## config.mk

```make
export PLATFORM = ihp-sg13g2
export DESIGN_NAME = seq_pattern_detector_flat
export DESIGN_NICKNAME = d
export VERILOG_FILES = /design/src/rtl/seq_pattern_detector_if.sv /design/src/rtl/seq_pattern_detector.sv /design/src/flat_wrapper.sv
export SDC_FILE = /design/constraint.sdc
export NUM_CORES = 1
export LEC_CHECK = 0
export ABC_AREA = 1
export ABC_CLOCK_PERIOD_IN_PS = 1400
export BUFFER_PORTS_ARGS = -buffer_cell sg13g2_buf_2
export CAP_MARGIN = 20
export CORE_ASPECT_RATIO = 1.2
export CORE_MARGIN = 20
export CORE_UTILIZATION = 36
export DETAILED_ROUTE_END_ITERATION = 16
export PLACE_DENSITY = 0.6
export REMOVE_ABC_BUFFERS = 1
export SETUP_SLACK_MARGIN = 0.3
export SYNTH_ARGS = -nofsm -noshare
export SYNTH_HDL_FRONTEND = slang
export SYNTH_SLANG_ARGS = --single-unit
```

## constraint.sdc

```tcl
create_clock -name clk -period 1.4 [get_ports clk]
set_input_delay 0.07 -clock clk [delete_from_list [all_inputs] [get_ports clk]]
set_output_delay 0.07 -clock clk [all_outputs]
set_load 0.005 [all_outputs]
```

## src/rtl/seq_pattern_detector_if.sv

```systemverilog
// Port bundle for seq_pattern_detector: configuration fields, the qualified
// serial input, and the match outputs.
interface seq_pattern_detector_if #(
  parameter int MAX_LEN = 8,
  parameter int CNT_W   = 8,
  localparam int LW     = $clog2(MAX_LEN + 1)
);
  logic               cfg_load;
  logic [MAX_LEN-1:0] cfg_pattern;
  logic [LW-1:0]      cfg_len;
  logic               cfg_overlap;
  logic               cfg_moore;
  logic               in_valid;
  logic               A;
  logic               Y;
  logic [CNT_W-1:0]   match_count;

  modport master (
    output cfg_load, cfg_pattern, cfg_len, cfg_overlap, cfg_moore, in_valid, A,
    input  Y, match_count
  );

  modport slave (
    input  cfg_load, cfg_pattern, cfg_len, cfg_overlap, cfg_moore, in_valid, A,
    output Y, match_count
  );
endinterface

```

## src/rtl/seq_pattern_detector.sv

```systemverilog
// Runtime-programmable serial pattern detector with overlap / non-overlap
// matching, Mealy or Moore output timing and a saturating match counter.
module seq_pattern_detector #(
  parameter int MAX_LEN = 8,
  parameter int CNT_W   = 8,
  localparam int LW     = $clog2(MAX_LEN + 1)
) (
  input logic             clk,
  input logic             reset,
  seq_pattern_detector_if.slave bus
);

  logic [MAX_LEN-1:0] pat;
  logic [MAX_LEN-1:0] hist;
  logic [LW-1:0]      len;
  logic [LW-1:0]      fill;
  logic               ovl;
  logic               moore;
  logic               y_q;
  logic [CNT_W-1:0]   match_count;

  logic [MAX_LEN-1:0] win;
  logic [MAX_LEN-1:0] mask;
  logic [LW:0]        fill_p1;
  logic               hit;

  function automatic logic [MAX_LEN-1:0] len_mask(input logic [LW-1:0] l);
    logic [MAX_LEN-1:0] m;
    m = '0;
    for (int i = 0; i < MAX_LEN; i++) m[i] = (i < int'(l));
    return m;
  endfunction

  function automatic logic [LW-1:0] clamp_len(input logic [LW-1:0] l);
    if (l == '0) return LW'(1);
    if (l > LW'(MAX_LEN)) return LW'(MAX_LEN);
    return l;
  endfunction

  // Match window: the newest bit sits at position 0, pattern bit 0 is the last received.
  always_comb begin
    win     = {hist[MAX_LEN-2:0], bus.A};
    mask    = len_mask(len);
    fill_p1 = {1'b0, fill} + (LW+1)'(1);
    hit     = bus.in_valid && !bus.cfg_load &&
              (fill_p1 >= {1'b0, len}) &&
              ((win & mask) == (pat & mask));
  end

  always_ff @(posedge clk) begin
    if (reset) begin
      pat         <= MAX_LEN'(3'b111);
      len         <= LW'(3);
      ovl         <= 1'b1;
      moore       <= 1'b0;
      hist        <= '0;
      fill        <= '0;
      y_q         <= 1'b0;
      match_count <= '0;
    end else if (bus.cfg_load) begin
      pat         <= bus.cfg_pattern;
      len         <= clamp_len(bus.cfg_len);
      ovl         <= bus.cfg_overlap;
      moore       <= bus.cfg_moore;
      hist        <= '0;
      fill        <= '0;
      y_q         <= 1'b0;
      match_count <= '0;
    end else begin
      y_q <= hit;
      if (bus.in_valid) begin
        hist <= win;
        // Non-overlapping mode restarts the fill so no bit is shared between matches.
        if (hit && !ovl)
          fill <= '0;
        else if (fill != LW'(MAX_LEN))
          fill <= fill + LW'(1);
        if (hit && (match_count != '1))
          match_count <= match_count + CNT_W'(1);
      end
    end
  end

  assign bus.Y           = moore ? y_q : hit;
  assign bus.match_count = match_count;

endmodule

```

## src/flat_wrapper.sv

```systemverilog
// flat-port wrapper written by rule: the top's interface ports become plain ports
module seq_pattern_detector_flat 
#(
  parameter int MAX_LEN = 8,
  parameter int CNT_W   = 8,
  localparam int LW     = $clog2(MAX_LEN + 1)
)
  (clk, reset, bus_cfg_load, bus_cfg_pattern, bus_cfg_len, bus_cfg_overlap, bus_cfg_moore, bus_in_valid, bus_A, bus_Y, bus_match_count);
  seq_pattern_detector_if #(.MAX_LEN(MAX_LEN), .CNT_W(CNT_W)) bus_i ();
  input logic clk;
  input logic reset;
  input wire logic [$bits(bus_i.cfg_load)-1:0] bus_cfg_load;
  input wire logic [$bits(bus_i.cfg_pattern)-1:0] bus_cfg_pattern;
  input wire logic [$bits(bus_i.cfg_len)-1:0] bus_cfg_len;
  input wire logic [$bits(bus_i.cfg_overlap)-1:0] bus_cfg_overlap;
  input wire logic [$bits(bus_i.cfg_moore)-1:0] bus_cfg_moore;
  input wire logic [$bits(bus_i.in_valid)-1:0] bus_in_valid;
  input wire logic [$bits(bus_i.A)-1:0] bus_A;
  output wire logic [$bits(bus_i.Y)-1:0] bus_Y;
  output wire logic [$bits(bus_i.match_count)-1:0] bus_match_count;
  assign bus_i.cfg_load = bus_cfg_load;
  assign bus_i.cfg_pattern = bus_cfg_pattern;
  assign bus_i.cfg_len = bus_cfg_len;
  assign bus_i.cfg_overlap = bus_cfg_overlap;
  assign bus_i.cfg_moore = bus_cfg_moore;
  assign bus_i.in_valid = bus_in_valid;
  assign bus_i.A = bus_A;
  assign bus_Y = bus_i.Y;
  assign bus_match_count = bus_i.match_count;
  seq_pattern_detector #(.MAX_LEN(MAX_LEN), .CNT_W(CNT_W)) u_core (.clk(clk), .reset(reset), .bus(bus_i));
endmodule
```

## ihp-sg13g2_excerpts/config.mk

```make
# Some lines of ihp-sg13g2/config.mk
# A value set with ?= is a default, which the design's own settings replace.
export DONT_USE_CELLS += \
sg13g2_lgcp_1 \
sg13g2_sighold \
sg13g2_slgcp_1 \
sg13g2_dfrbp_2
export CORE_MARGIN ?= 17.5
export PLACE_DENSITY ?= 0.65
export MIN_ROUTING_LAYER    ?= Metal2
export MAX_ROUTING_LAYER    ?= Metal5
```

## ihp-sg13g2_excerpts/tech.lef

```lef
# Some lines of ihp-sg13g2/lef/sg13g2_tech.lef
LAYER Metal2
  TYPE ROUTING ;
  DIRECTION VERTICAL ;
  PITCH 0.48 ;
  WIDTH 0.20 ;
END Metal2
LAYER Metal3
  TYPE ROUTING ;
  DIRECTION HORIZONTAL ;
  PITCH 0.42 ;
  WIDTH 0.20 ;
END Metal3
LAYER Metal4
  TYPE ROUTING ;
  DIRECTION VERTICAL ;
  PITCH 0.48 ;
  WIDTH 0.20 ;
END Metal4
LAYER Metal5
  TYPE ROUTING ;
  DIRECTION HORIZONTAL ;
  PITCH 0.42 ;
  WIDTH 0.20 ;
END Metal5
# Some lines of ihp-sg13g2/lef/sg13g2_stdcell.lef
SITE CoreSite
  CLASS CORE ;
  SIZE 0.48 BY 3.78 ;
END CoreSite
```

## ihp-sg13g2_excerpts/setRC.tcl

```tcl
# Some lines of ihp-sg13g2/setRC.tcl
# Resistance in kohm and capacitance in pF, per um of wire. Final timing uses extracted values instead.
set_layer_rc -layer Metal2 -resistance 2.53519E-03 -capacitance 1.69121E-04
set_layer_rc -layer Metal3 -resistance 1.54329E-03 -capacitance 1.82832E-04
set_layer_rc -layer Metal4 -resistance 6.31424E-04 -capacitance 1.66454E-04
set_layer_rc -layer Metal5 -resistance 6.84051E-04 -capacitance 8.57431E-05
set_wire_rc -signal -resistance 2.07259E-03 -capacitance 1.73072E-04
set_wire_rc -clock -resistance 2.48603E-03 -capacitance 1.44812E-04
```

## ihp-sg13g2_excerpts/cells.lib

```liberty
/* An excerpt, not the whole library; the values are those that the flow read. Cells: for some kinds
   of gate, the type with the most instances after synthesis (run 1). It also covers part of the
   worst setup path after synthesis (run 1). Some of that path's arcs have their delay table, with
   only the index points near the path's slews and loads. Everything else is left out. */
/* ihp-sg13g2/lib/sg13g2_stdcell_typ_1p20V_25C.lib */
library (sg13g2_stdcell_typ_1p20V_25C) {
  delay_model : table_lookup;
  capacitive_load_unit (1,pf);
  leakage_power_unit : "1pW";
  time_unit : "1ns";
  voltage_unit : "1V";
  nom_temperature : 25;
  nom_voltage : 1.2;
  operating_conditions (sg13g2_stdcell_typ_1p20V_25C) {
    process : 1;
    temperature : 25;
    voltage : 1.2;
  }
  lu_table_template (TIMING_DELAY_7x7ds1) {
    variable_1 : input_net_transition;
    variable_2 : total_output_net_capacitance;
  }
  cell (sg13g2_a21oi_1) {
    area : 9.072;
    cell_leakage_power : 114.477;
    pin (Y) {
      direction : "output";
      function : "!((A1*A2)+B1)";
    }
    pin (A1) {
      direction : "input";
      capacitance : 0.00301392;
    }
    pin (A2) {
      direction : "input";
      capacitance : 0.00304949;
    }
    pin (B1) {
      direction : "input";
      capacitance : 0.00287829;
    }
  }
  cell (sg13g2_dfrbpq_1) {
    area : 48.9888;
    cell_leakage_power : 510.516;
    pin (Q) {
      direction : "output";
      function : "IQ";
      timing () {
        related_pin : "CLK";
        timing_sense : non_unate;
        timing_type : rising_edge;
        cell_rise (TIMING_DELAY_7x7ds1) {
          index_1 ("0.0186, 0.0966");
          index_2 ("0.001, 0.0234");
          values ( \
            "0.156312, 0.221556", \
            "0.193883, 0.259702" \
          );
        }
      }
    }
    pin (CLK) {
      direction : "input";
      capacitance : 0.00276968;
    }
    pin (D) {
      direction : "input";
      capacitance : 0.00141962;
    }
    pin (RESET_B) {
      direction : "input";
      capacitance : 0.00508666;
    }
    ff (IQ,IQN) {
      clear : "RESET_B'";
      clocked_on : "CLK";
      next_state : "D";
    }
  }
  cell (sg13g2_inv_1) {
    area : 5.4432;
    cell_leakage_power : 63.0032;
    pin (Y) {
      direction : "output";
      function : "!(A)";
    }
    pin (A) {
      direction : "input";
      capacitance : 0.00286745;
    }
  }
  cell (sg13g2_nand2_1) {
    area : 7.2576;
    cell_leakage_power : 81.2456;
    pin (Y) {
      direction : "output";
      function : "!(A*B)";
      timing () {
        related_pin : "A";
        timing_sense : negative_unate;
        timing_type : combinational;
        cell_rise (TIMING_DELAY_7x7ds1) {
          index_1 ("0.0186, 0.0966, 0.174");
          index_2 ("0.001, 0.0234");
          values ( \
            "0.022718, 0.0868603", \
            "0.0437056, 0.129513", \
            "0.0541793, 0.163308" \
          );
        }
      }
    }
    pin (A) {
      direction : "input";
      capacitance : 0.00288593;
    }
    pin (B) {
      direction : "input";
      capacitance : 0.00297812;
    }
  }
  cell (sg13g2_nor2b_1) {
    area : 9.072;
    pin (Y) {
      direction : "output";
      function : "!(A+!B_N)";
      timing () {
        related_pin : "A";
        timing_sense : negative_unate;
        timing_type : combinational;
        cell_rise (TIMING_DELAY_7x7ds1) {
          index_1 ("0.0186, 0.0966");
          index_2 ("0.001, 0.0234");
          values ( \
            "0.035322, 0.168088", \
            "0.0582541, 0.20336" \
          );
        }
      }
    }
    pin (A) {
      direction : "input";
      capacitance : 0.00292348;
    }
    pin (B_N) {
      direction : "input";
      capacitance : 0.00226593;
    }
  }
  cell (sg13g2_xnor2_1) {
    area : 14.5152;
    pin (Y) {
      direction : "output";
      function : "!(A^B)";
      timing () {
        related_pin : "B";
        timing_sense : non_unate;
        timing_type : combinational;
        cell_rise (TIMING_DELAY_7x7ds1) {
          index_1 ("0.0186, 0.0966");
          index_2 ("0.001, 0.0234");
          values ( \
            "0.04714, 0.18021", \
            "0.0754391, 0.216223" \
          );
        }
      }
    }
    pin (A) {
      direction : "input";
      capacitance : 0.00562179;
    }
    pin (B) {
      direction : "input";
      capacitance : 0.00508831;
    }
  }
}
```

### Word level (Yosys, flattened, before mapping)

Cells that the tools add are included.

* $add $sub $neg: 3
* magnitude comparators: 10
* equal/unequal tests: 3
* multiplexer cells: 14
* bitwise logic cells: 2
* reductions and logical operators: 12

Operator list (number)
* $mux W4: 6
* $and A8 B8 Y8: 2
* $lt A3 B4 Y1 const A: 4
* $add A8 B1 Y8 const B: 1
* $eq A8 B8 Y1: 1
* $lt A1 B4 Y1 const A: 2
* $lt A2 B4 Y1 const A: 2
* $mux W1: 8
* $ne A8 B8 Y1 const B: 1
* $add A4 B1 Y5 const B: 1
* $ge A5 B4 Y1: 1
* $logic_and A1 B1 Y1: 5
* $add A4 B1 Y4 const B: 1
* $gt A4 B4 Y1 const B: 1
* $logic_not A4 Y1: 1
* $ne A4 B4 Y1 const B: 1
* $reduce_and A2 Y1: 2
* $logic_not A1 Y1: 2
* $reduce_bool A2 Y1: 1
* $reduce_or A2 Y1: 1

* flip-flop bits (word level): 34
* bits of input ports: 19
* output and inout bits: 9
* logic and storage cells: 52

### Depth between registers and ports, before layout

Gate-level depths: netlist (run 1).

* depth in word-level cells: 9
* gate-level depth with buffers: 14
* depth with buffers taken out: 14

### Worst setup path after synthesis (run 1)

Ideal clock, no wire load.

* path type: register to register
* from: register u_core.fill[0]
* to: register u_core.fill[1]
* setup time: 0.120 ns
* arrival time: 1.004 ns
* required time: 1.280 ns
* path slack: 0.276 ns
* cell stages (with the launch flop): 13
* buffers on the path: 0
* clock period less this slack: 1.124 ns
* cells stage by stage: dfrbpq_1 -> nand2_2 -> xnor2_1 -> nand2_1 -> nand2_1 -> nand2_2 -> nand2_2 -> nand3_1 -> nand2_2 -> nand2_2 -> nand2_1 -> nand2_1 -> nor2b_1

* longest elaborated chain between the ends: 7
* elaborated cells on any way between the ends: 11
* those cells by class: add/sub (2); order compare (1); eq/ne (1); mux (2); reduce/logical (5)

Ends and longest elaborated chain
* start: declaration: RTL line seq_pattern_detector.sv:16 `logic [LW-1:0] fill;`
* start signal: assignment: RTL line seq_pattern_detector.sv:77 `fill <= fill + LW'(1);`
* $add A4 B1 Y5: RTL line seq_pattern_detector.sv:44 `fill_p1 = {1'b0, fill} + (LW+1)'(1);`
* $ge A5 B4 Y1: RTL line seq_pattern_detector.sv:46 `(fill_p1 >= {1'b0, len}) &&`
* $logic_and A1 B1 Y1: RTL line seq_pattern_detector.sv:45 `hit = bus.in_valid && !bus.cfg_load &&`
* $logic_and A1 B1 Y1: RTL line seq_pattern_detector.sv:46
* $logic_and A1 B1 Y1: RTL line seq_pattern_detector.sv:74 `if (hit && !ovl)`
* $reduce_bool A2 Y1 (no line)
* $reduce_and A2 Y1 (no line)

Parallel ways exist; a longest one is shown, timed or not. The select of a mux whose other input is x is not followed.
A chain may end at the register's enable or synchronous reset.

### Worst setup path in the final report (run 1)

* from: register u_core.len[2]
* to: register u_core.fill[2]

* longest elaborated chain between the ends: 7
* elaborated cells on any way between the ends: 18
* those cells by class: order compare (9); eq/ne (1); mux (1); bitwise (2); reduce/logical (5)

Ends and longest elaborated chain
* start: declaration: RTL line seq_pattern_detector.sv:15 `logic [LW-1:0] len;`
* start signal: assignment: RTL line seq_pattern_detector.sv:62 `len <= clamp_len(bus.cfg_len);`
* $lt A1 B4 Y1 (tied with other cells): RTL line seq_pattern_detector.sv:30 `for (int i = 0; i < MAX_LEN; i++) m[i] = (i < int'(l));`
* $and A8 B8 Y8: RTL line seq_pattern_detector.sv:47 `((win & mask) == (pat & mask));`
* $eq A8 B8 Y1: RTL line seq_pattern_detector.sv:47
* $logic_and A1 B1 Y1 *: RTL line seq_pattern_detector.sv:46
* $logic_and A1 B1 Y1 *: RTL line seq_pattern_detector.sv:74
* $reduce_bool A2 Y1 (no line)
* $reduce_and A2 Y1 (no line)

Every way passes the cells marked *; elsewhere a longest branch is shown, timed or not.

### The excerpt's cells in the synthesized netlist (run 1)

Instances and area
* nand2_1: number 40, total area 290.3 um^2
* dfrbpq_1: number 34, total area 1665.6 um^2
* a21oi_1: number 30, total area 272.2 um^2
* inv_1: number 27, total area 147.0 um^2
* nor2b_1: number 6, total area 54.4 um^2
* xnor2_1: number 3, total area 43.5 um^2
* other types (20): number 92, total area 923.5 um^2
* all cells: number 232, total area 3396.5 um^2

### Slew, load and delay along the worst setup path after synthesis (run 1)

Ideal clock, no wire load.

* path type: register to register
* clock arrival at the launching flip-flop: 0.0000 ns

Arcs
* dfrbpq_1: pins CLK to Q, transitions rise to rise, input transition 0.0000 ns, output load 0.0209 pF, arc delay 0.2053 ns, arrival at the output 0.2053 ns
* nand2_2: pins A to Y, transitions rise to fall, input transition 0.0936 ns, output load 0.0103 pF, arc delay 0.0723 ns, arrival at the output 0.2776 ns
* xnor2_1: pins B to Y, transitions fall to rise, input transition 0.0553 ns, output load 0.0118 pF, arc delay 0.1262 ns, arrival at the output 0.4038 ns
* nand2_1: pins A to Y, transitions rise to fall, input transition 0.1296 ns, output load 0.0029 pF, arc delay 0.0686 ns, arrival at the output 0.4724 ns
* nand2_1: pins B to Y, transitions fall to rise, input transition 0.0491 ns, output load 0.0057 pF, arc delay 0.0513 ns, arrival at the output 0.5237 ns
* nand2_2: pins A to Y, transitions rise to fall, input transition 0.0421 ns, output load 0.0055 pF, arc delay 0.0446 ns, arrival at the output 0.5682 ns
* nand2_2: pins A to Y, transitions fall to rise, input transition 0.0334 ns, output load 0.0057 pF, arc delay 0.0312 ns, arrival at the output 0.5995 ns
* nand3_1: pins C to Y, transitions rise to fall, input transition 0.0326 ns, output load 0.0168 pF, arc delay 0.1582 ns, arrival at the output 0.7577 ns
* nand2_2: pins A to Y, transitions fall to rise, input transition 0.1610 ns, output load 0.0115 pF, arc delay 0.0719 ns, arrival at the output 0.8296 ns
* nand2_2: pins A to Y, transitions rise to fall, input transition 0.0586 ns, output load 0.0085 pF, arc delay 0.0567 ns, arrival at the output 0.8862 ns
* nand2_1: pins A to Y, transitions fall to rise, input transition 0.0445 ns, output load 0.0029 pF, arc delay 0.0358 ns, arrival at the output 0.9220 ns
* nand2_1: pins A to Y, transitions rise to fall, input transition 0.0275 ns, output load 0.0028 pF, arc delay 0.0407 ns, arrival at the output 0.9627 ns
* nor2b_1: pins A to Y, transitions fall to rise, input transition 0.0307 ns, output load 0.0014 pF, arc delay 0.0413 ns, arrival at the output 1.0041 ns

* arrival time: 1.0041 ns
* required time: 1.2800 ns
* path slack: 0.2759 ns

==> results.sh, run 1 <==
export IMPL_grt_pass1_vias=1630
export IMPL_total_power_mw=2.038
export IMPL_netlist_instances=232
export IMPL_dp_slack_ns=0.1188
export IMPL_nNetsFinal=348
export IMPL_synth_area_leaders="dfrbpq_1, nand2_1, a21oi_1, o21ai_1, inv_1"
export IMPL_rows=27
export IMPL_finalCritPeriodShare_pct=91.94
export IMPL_swShare_pct=17.99
export IMPL_cp_required_ns=1.52
export IMPL_pwr_density_cell_nw_per_um2=466.0
export IMPL_yosysUniqueCellTypes=26
export IMPL_clock_sinks=34
export IMPL_start_util_pct=37.68
export IMPL_clockBufferDepth=2
export IMPL_hold_violations=0
export IMPL_drv_fanout=0
export IMPL_timing_fmax_mhz=776.9
export IMPL_ys_warn_count=1
export IMPL_nFillCells=580
export IMPL_drtAntennaViolNets=0
export IMPL_p_int_mw=1.671
export IMPL_synth_top_area_cell="dfrbpq_1"
export IMPL_endpoint_kind="flop"
export IMPL_boundaryPins=28
export IMPL_clk_pin_slew_ns=0.04
export IMPL_synthToLayoutAreaGrowth_pct=28.74
export IMPL_avgViaCountPerCell=4.769
export IMPL_avgRoutedWirePerCell_um=17.89
export IMPL_placement_io_buffers=27
export IMPL_synth_seq_cells=34
export IMPL_final_setup_viol_count=0
export IMPL_critPathKind="reg -> reg"
export IMPL_grtUsageTotal_pct=4.590
export IMPL_utilization_pct=48.51
export IMPL_critPathLaunchType="flop"
export IMPL_die_w_um=128.7
export IMPL_core_area_sq_um=9014
export IMPL_die_height_um=146.4
export IMPL_grt_max_degree=9
export IMPL_routed_wirelength_mm=5.959
export IMPL_antenna_found_initial=0
export IMPL_maxCapViolations=0
export IMPL_r2r_slack_ns=0.11
export IMPL_status="finished clean"
export IMPL_via_count=1588
export IMPL_first_pass_iters=4
export IMPL_ctsRootBufferMaster="buf_4"
export IMPL_seq_power_share_pct=67.0
export IMPL_drt_initial_drc_count=44
export IMPL_drv_slew=0
export IMPL_clock_skew_ns=0.004362
export IMPL_dp_hpwl_mm=4.434
export IMPL_ir_drop_mv=3.325
export IMPL_cp_arrival_ns=1.41
export IMPL_min_period_ns=1.287
export IMPL_multi_input_area_sq_um=1557
export IMPL_taps=0
export IMPL_grt_overflow_total=0
export IMPL_worst_pin_slew_ns=0.1701
export IMPL_ys_flop_type="dfrbpq_1"
export IMPL_place_gp_congestion=0.4919
export IMPL_hp_class="in -> reg"
export IMPL_timing_final_ws_setup_ns=0.1129
export IMPL_drc=0
export IMPL_antenna_cells=0
export IMPL_tns_ns=0
export IMPL_cts_tree="done"
export IMPL_rsz0062_at_grt="true"
export IMPL_regArea_sq_um=1682
export IMPL_numCtsBuffers=9
export IMPL_yosysSeqAreaShare_pct=49.04
export IMPL_p_leak_nw=303.7
export IMPL_power_share_clock_pct=24.2
export IMPL_synth_area_per_cell_sq_um=14.64
export IMPL_relSlewSlack_pct=93.21
export IMPL_cts_htree_levels=3
export IMPL_yosys_area_top_type_share_pct=49.04
export IMPL_grt_pass1_wl_mm=9.396
export IMPL_p_comb_share_pct=8.9
export IMPL_fp_dieArea_sq_um=18840
export IMPL_drive_above_1_share_pct=28.83
export IMPL_cp_max_fo=4
export IMPL_clock_latency_ns=0.23
export IMPL_syn_cell_area_sq_um=3397
export IMPL_switchingPower_uw=366.7
## flip-flops by register name, summed over array words and instances, names as in the netlist
name	count
u_core.bus.match_count	8
u_core.fill	4
u_core.hist	7
u_core.len	4
u_core.moore	1
u_core.ovl	1
u_core.pat	8
u_core.y_q	1
## cells by family (layout without fill, tap and decap cells)
kind of cell           Yosys count  after routing  share of synthesized area, %
other                            1             34                        0.2137
AO/OA/AOI/OAI                   54             54                         14.53
buffers and inverters           37            105                         7.853
multiplexers                     1              1                        0.5342
flip-flops                      34             34                         49.04
AND/OR/NAND/NOR                 94             94                         23.13
XOR/XNOR                        11             11                         4.701
## final cells by class
type                       count  area share (%)
clock buffer                   9           2.988
clock inverter                 6          0.7469
inverter                      32           4.564
multi-input combinational    160           35.60
sequential                    34           38.46
tie                           34           5.643
timing repair buffer          58           11.99
## per-layer routing
| layer | share of wire (%) | global-route usage, % | wire length, um |
|---|---|---|---|
| Metal2 | 58 | 11.32 | 3469 |
| Metal5 | 0 | 0 | 0 |
| Metal4 | 0.69 | 0 | 41 |
| Metal3 | 41 | 7.420 | 2448 |
## critical path, stage by stage, from the launching register on
cell      delay (ns)
dfrbpq_2        0.22
inv_4           0.03
nor2_2          0.06
nand2_1         0.07
nand2_1         0.06
nand2_2         0.05
nor2_2          0.05
nor2b_1         0.04
nor2_2          0.06
nand3_1         0.18
buf_1           0.11
buf_1           0.07
nand2_2         0.03
nand3_1         0.06
nor2b_1         0.08
## layout by cell type, fill, tap and decap left out, drive strengths merged
cell | netlist | routed
dlygate4sd3 | 0 | 4
nand3 | 5 | 5
a22oi | 2 | 2
a21oi | 30 | 30
nand2 | 49 | 49
xor2 | 8 | 8
dfrbpq | 34 | 34
tiehi | 1 | 34
nor3 | 2 | 2
buf | 5 | 63
nor2 | 26 | 26
nor2b | 8 | 8
mux2 | 1 | 1
nand2b | 1 | 1
xnor2 | 3 | 3
and2 | 2 | 2
o21ai | 22 | 22
inv | 32 | 38
nand4 | 1 | 1
## final timing paths
path | from | endpoint | cells past startpoint
min reg2reg | u_core.bus.match_count[3] | u_core.bus.match_count[3] | 2
max | u_core.len[2] | u_core.fill[2] | 14
max reg2reg | u_core.len[2] | u_core.fill[2] | 14
min | bus_in_valid | u_core.hist[4] | 2
## what timing repair did
item,CTS,global route
hold endpoints to repair,1,3
setup buffers,10,8
hold buffers,1,3
pin swaps,6,11
gates resized for setup,17,22
endpoints found under the setup margin,12,14
## synthesized netlist by cell type, drive strengths merged, types with 2 or more instances
library cell and instances:
xor2 8, xnor2 3, nor2b 8, nor2 26, nand2 49, buf 5
inv 32, o21ai 22, nor3 2, a22oi 2, a21oi 30, dfrbpq 34
nand3 5, and2 2
## power groups by stage
stage,clock network (mW),logic [mW],registers (mW)
after floorplan,0,0.0994,1.37
after global placement,0,0.151,1.37
after detailed placement,0,0.152,1.38
after CTS,0.512,0.158,1.36
after global routing,0.560,0.203,1.37
final,0.493,0.181,1.36
## through the flow
| step | hold slack (ns) | instance area [sq um] | std cells |
|---|---|---|---|
| after floorplan | 0.1259 | 3560 | 260 |
| after global placement | 0.2384 | 3870 | 296 |
| after detailed placement | 0.2425 | 3870 | 296 |
| after CTS | 0.0002334 | 4173 | 322 |
| after global routing | 0.01671 | 4373 | 333 |
| final | 0.03333 | 4373 | 333 |
Note: power is estimated with default switching activity, not from simulation.
==> run 2: changes to the inputs <==
ABC_AREA = 0   (was 1)
BUFFER_PORTS_ARGS = not set   (was -buffer_cell sg13g2_buf_2)
DONT_BUFFER_PORTS = 1   (was not set)
PLACE_DENSITY = 0.56   (was 0.6)
==> run 2 against run 1 <==
  * Fmax fell by 0.76%
  * Combinational power fell by 6%
  * Synthesized cell count fell by 1.7%
  * Setup slack got worse by 0.0098 ns
  * Clock power fell by 1%
  * Core utilization rose by 0.093 points
  * Power fell by 1.8%
  * Count of clock-buffer cells in the layout did not move
  * Sequential share of layout area fell by 0.77 points
  * Critical endpoint is now u_core.bus.match_count[0]
==> results.sh, run 2 <==
export IMPL_post_dp_cell_area_sq_um=3738
export IMPL_yosysMostFrequentCell="dfrbpq_1"
export IMPL_place_gp_congestion=0.5058
export IMPL_p_comb_share_pct=8.5
export IMPL_utilization_pct=48.60
export IMPL_cp_arrival_ns=1.39
export IMPL_taps=0
export IMPL_pwr_density_cell_nw_per_um2=449.3
export IMPL_core_area_sq_um=9161
export IMPL_hp_class="in -> reg"
export IMPL_grt_pass1_wl_mm=10.76
export IMPL_grtUsageTotal_pct=5.126
export IMPL_syn_cell_area_sq_um=3525
export IMPL_ctsRootBufferMaster="buf_4"
export IMPL_timing_fmax_mhz=771.1
export IMPL_yosys_area_top_type_share_pct=47.25
export IMPL_via_count=1726
export IMPL_synth_area_per_cell_sq_um=15.46
export IMPL_ys_warn_count=1
export IMPL_avgRoutedWirePerCell_um=22.14
export IMPL_clock_skew_ns=0.003936
export IMPL_cp_max_fo=5
export IMPL_drv_slew=0
export IMPL_grt_max_degree=19
export IMPL_yosysUniqueCellTypes=32
export IMPL_timing_rr_end="u_core.bus.match_count[0]"
export IMPL_antenna_found_initial=0
export IMPL_clock_latency_ns=0.23
export IMPL_maxCapViolations=0
export IMPL_final_area_sq_um=4453
export IMPL_routed_wirelength_mm=7.041
export IMPL_use_metal2_pct=14.44
export IMPL_power_share_clock_pct=24.3
export IMPL_final_common_cell="tiehi"
export IMPL_rows=27
export IMPL_die_height_um=148.4
export IMPL_regArea_sq_um=1678
export IMPL_endpoint_kind="flop"
export IMPL_antenna_cells=0
export IMPL_numCtsBuffers=9
export IMPL_clock_sinks=34
export IMPL_mostFrequentLayoutCells="tiehi, nand2_1, buf_1, dfrbpq_1, o21ai_1"
export IMPL_holdPathEnd="u_core.ovl"
export IMPL_die_w_um=130.3
export IMPL_yosysSeqAreaShare_pct=47.25
export IMPL_hold_violations=0
export IMPL_nFillCells=570
export IMPL_holdPathStages=2
export IMPL_top_usage_layer="Metal2"
export IMPL_drc=0
export IMPL_synth_top_area_cell="dfrbpq_1"
export IMPL_synth_seq_cells=34
export IMPL_min_period_ns=1.297
export IMPL_p_int_mw=1.663
export IMPL_critPathLaunchType="flop"
export IMPL_synthToLayoutAreaGrowth_pct=26.30
export IMPL_synth_area_leaders="dfrbpq_1, nand2_1, o21ai_1, a21oi_1, mux2_1"
export IMPL_relSlewSlack_pct=86.23
export IMPL_hold_slack_ns=0.02090
export IMPL_rr_startpoint="u_core.len[3]"
export IMPL_swShare_pct=16.86
export IMPL_top_regs="u_core.bus.match_count: 8 flops, u_core.pat: 8 flops, u_core.hist: 7 flops"
export IMPL_drv_fanout=0
export IMPL_start_util_pct=38.48
export IMPL_finalCritPeriodShare_pct=92.64
export IMPL_status="finished clean"
export IMPL_netlist_instances=228
export IMPL_fp_dieArea_sq_um=19340
export IMPL_clk_pin_slew_ns=0.04
export IMPL_cts_tree="done"
export IMPL_first_pass_iters=4
export IMPL_cp_required_ns=1.50
export IMPL_drtAntennaViolNets=0
export IMPL_drt_initial_drc_count=87
export IMPL_worst_pin_slew_ns=0.3454
export IMPL_worstRegToRegCells=7
export IMPL_use_metal4_pct=0
export IMPL_switchingPower_uw=337.3
export IMPL_final_setup_viol_count=0
export IMPL_critPathKind="reg -> reg"
export IMPL_grtUsagemetal3_pct=7.140
export IMPL_rsz0062_at_grt="true"
export IMPL_p_leak_nw=307.6
export IMPL_total_power_mw=2.001
export IMPL_multi_input_area_sq_um=1740
export IMPL_drive_above_1_share_pct=9.748
export IMPL_dp_hpwl_mm=4.861
export IMPL_seq_power_share_pct=67.2
export IMPL_avgViaCountPerCell=5.428
export IMPL_cts_htree_levels=3
export IMPL_synth_common_cells="dfrbpq_1, nand2_1, o21ai_1"
export IMPL_tns_ns=0
export IMPL_grt_pass1_vias=1737
export IMPL_ys_flop_type="dfrbpq_1"
export IMPL_ir_drop_mv=2.233
export IMPL_nNetsFinal=333
export IMPL_boundaryPins=28
export IMPL_r2r_slack_ns=0.10
export IMPL_hold_start="bus_cfg_load"
export IMPL_clockBufferDepth=2
export IMPL_grt_overflow_total=0
export IMPL_placement_io_buffers=0
-- run 2: area by class of cell --
type                    count  share of cell area (%)
clock buffers               9                   2.934
inverters                   9                   1.100
flip-flops and latches     34                   37.69
tie cells                  34                   5.542
clock inverters             6                  0.7335
repair buffers             53                   12.92
multi-input cells         173                   39.08
-- run 2: power by group through the flow --
stage | Sequential, mW | Combinational, mW | Clock, mW
2_1_floorplan | 1.35 | 0.0879 | 0
6_report | 1.34 | 0.171 | 0.486
3_5_place_dp | 1.36 | 0.109 | 0
4_1_cts | 1.34 | 0.163 | 0.510
3_3_place_gp | 1.36 | 0.109 | 0
5_1_grt | 1.34 | 0.189 | 0.543
-- run 2: repair_timing --
action | in CTS | in global routing
setup endpoints to repair | 14 | 14
pin swaps | 12 | 6
setup buffers | 15 | 2
resized for setup | 13 | 4
endpoints found under the hold margin | 25 | 0
hold buffers | 20 | 0
-- run 2: critical path, cell delays in order, from the launching register on --
cell      delay, ns
dfrbpq_2       0.20
or2_1          0.14
o21ai_1        0.11
nand4_1        0.18
a21o_2         0.20
buf_1          0.08
or3_2          0.18
a21oi_2        0.08
-- run 2: worst max path at each step --
stage | startpoint | to | depth (start not counted)
after CTS | u_core.len[2] | u_core.bus.match_count[0] | 7
after floorplan | u_core.len[3] | u_core.bus.match_count[3] | 6
after global placement | u_core.len[2] | u_core.bus.match_count[5] | 7
after global routing | u_core.len[3] | u_core.bus.match_count[0] | 8
final | u_core.len[3] | u_core.bus.match_count[0] | 7
after detailed placement | u_core.len[2] | u_core.bus.match_count[5] | 7
-- run 2: metrics by stage --
stage	instances	setup WS, ns
2_1_floorplan	250	0.1414
3_3_place_gp	261	0.01752
3_5_place_dp	261	0.03604
4_1_cts	311	0.1265
5_1_grt	318	0.001431
6_report	318	0.1031
-- run 2: per-layer routing --
metal | share of wire, % | routed length [um]
Metal3 | 40 | 2816
Metal2 | 58 | 4106
Metal5 | 0 | 0
Metal4 | 1.7 | 118
-- run 2: logic make-up (layout without fill, tap and decap cells) --
kind of cell | after synthesis | in the layout | share of synthesized area [%]
XOR/XNOR | 9 | 9 | 3.706
AND/OR/NAND/NOR | 106 | 106 | 26.56
flip-flops | 34 | 34 | 47.25
buffers and inverters | 20 | 77 | 4.426
other | 1 | 34 | 0.2059
multiplexers | 8 | 8 | 4.118
AO/OA/AOI/OAI | 50 | 50 | 13.74
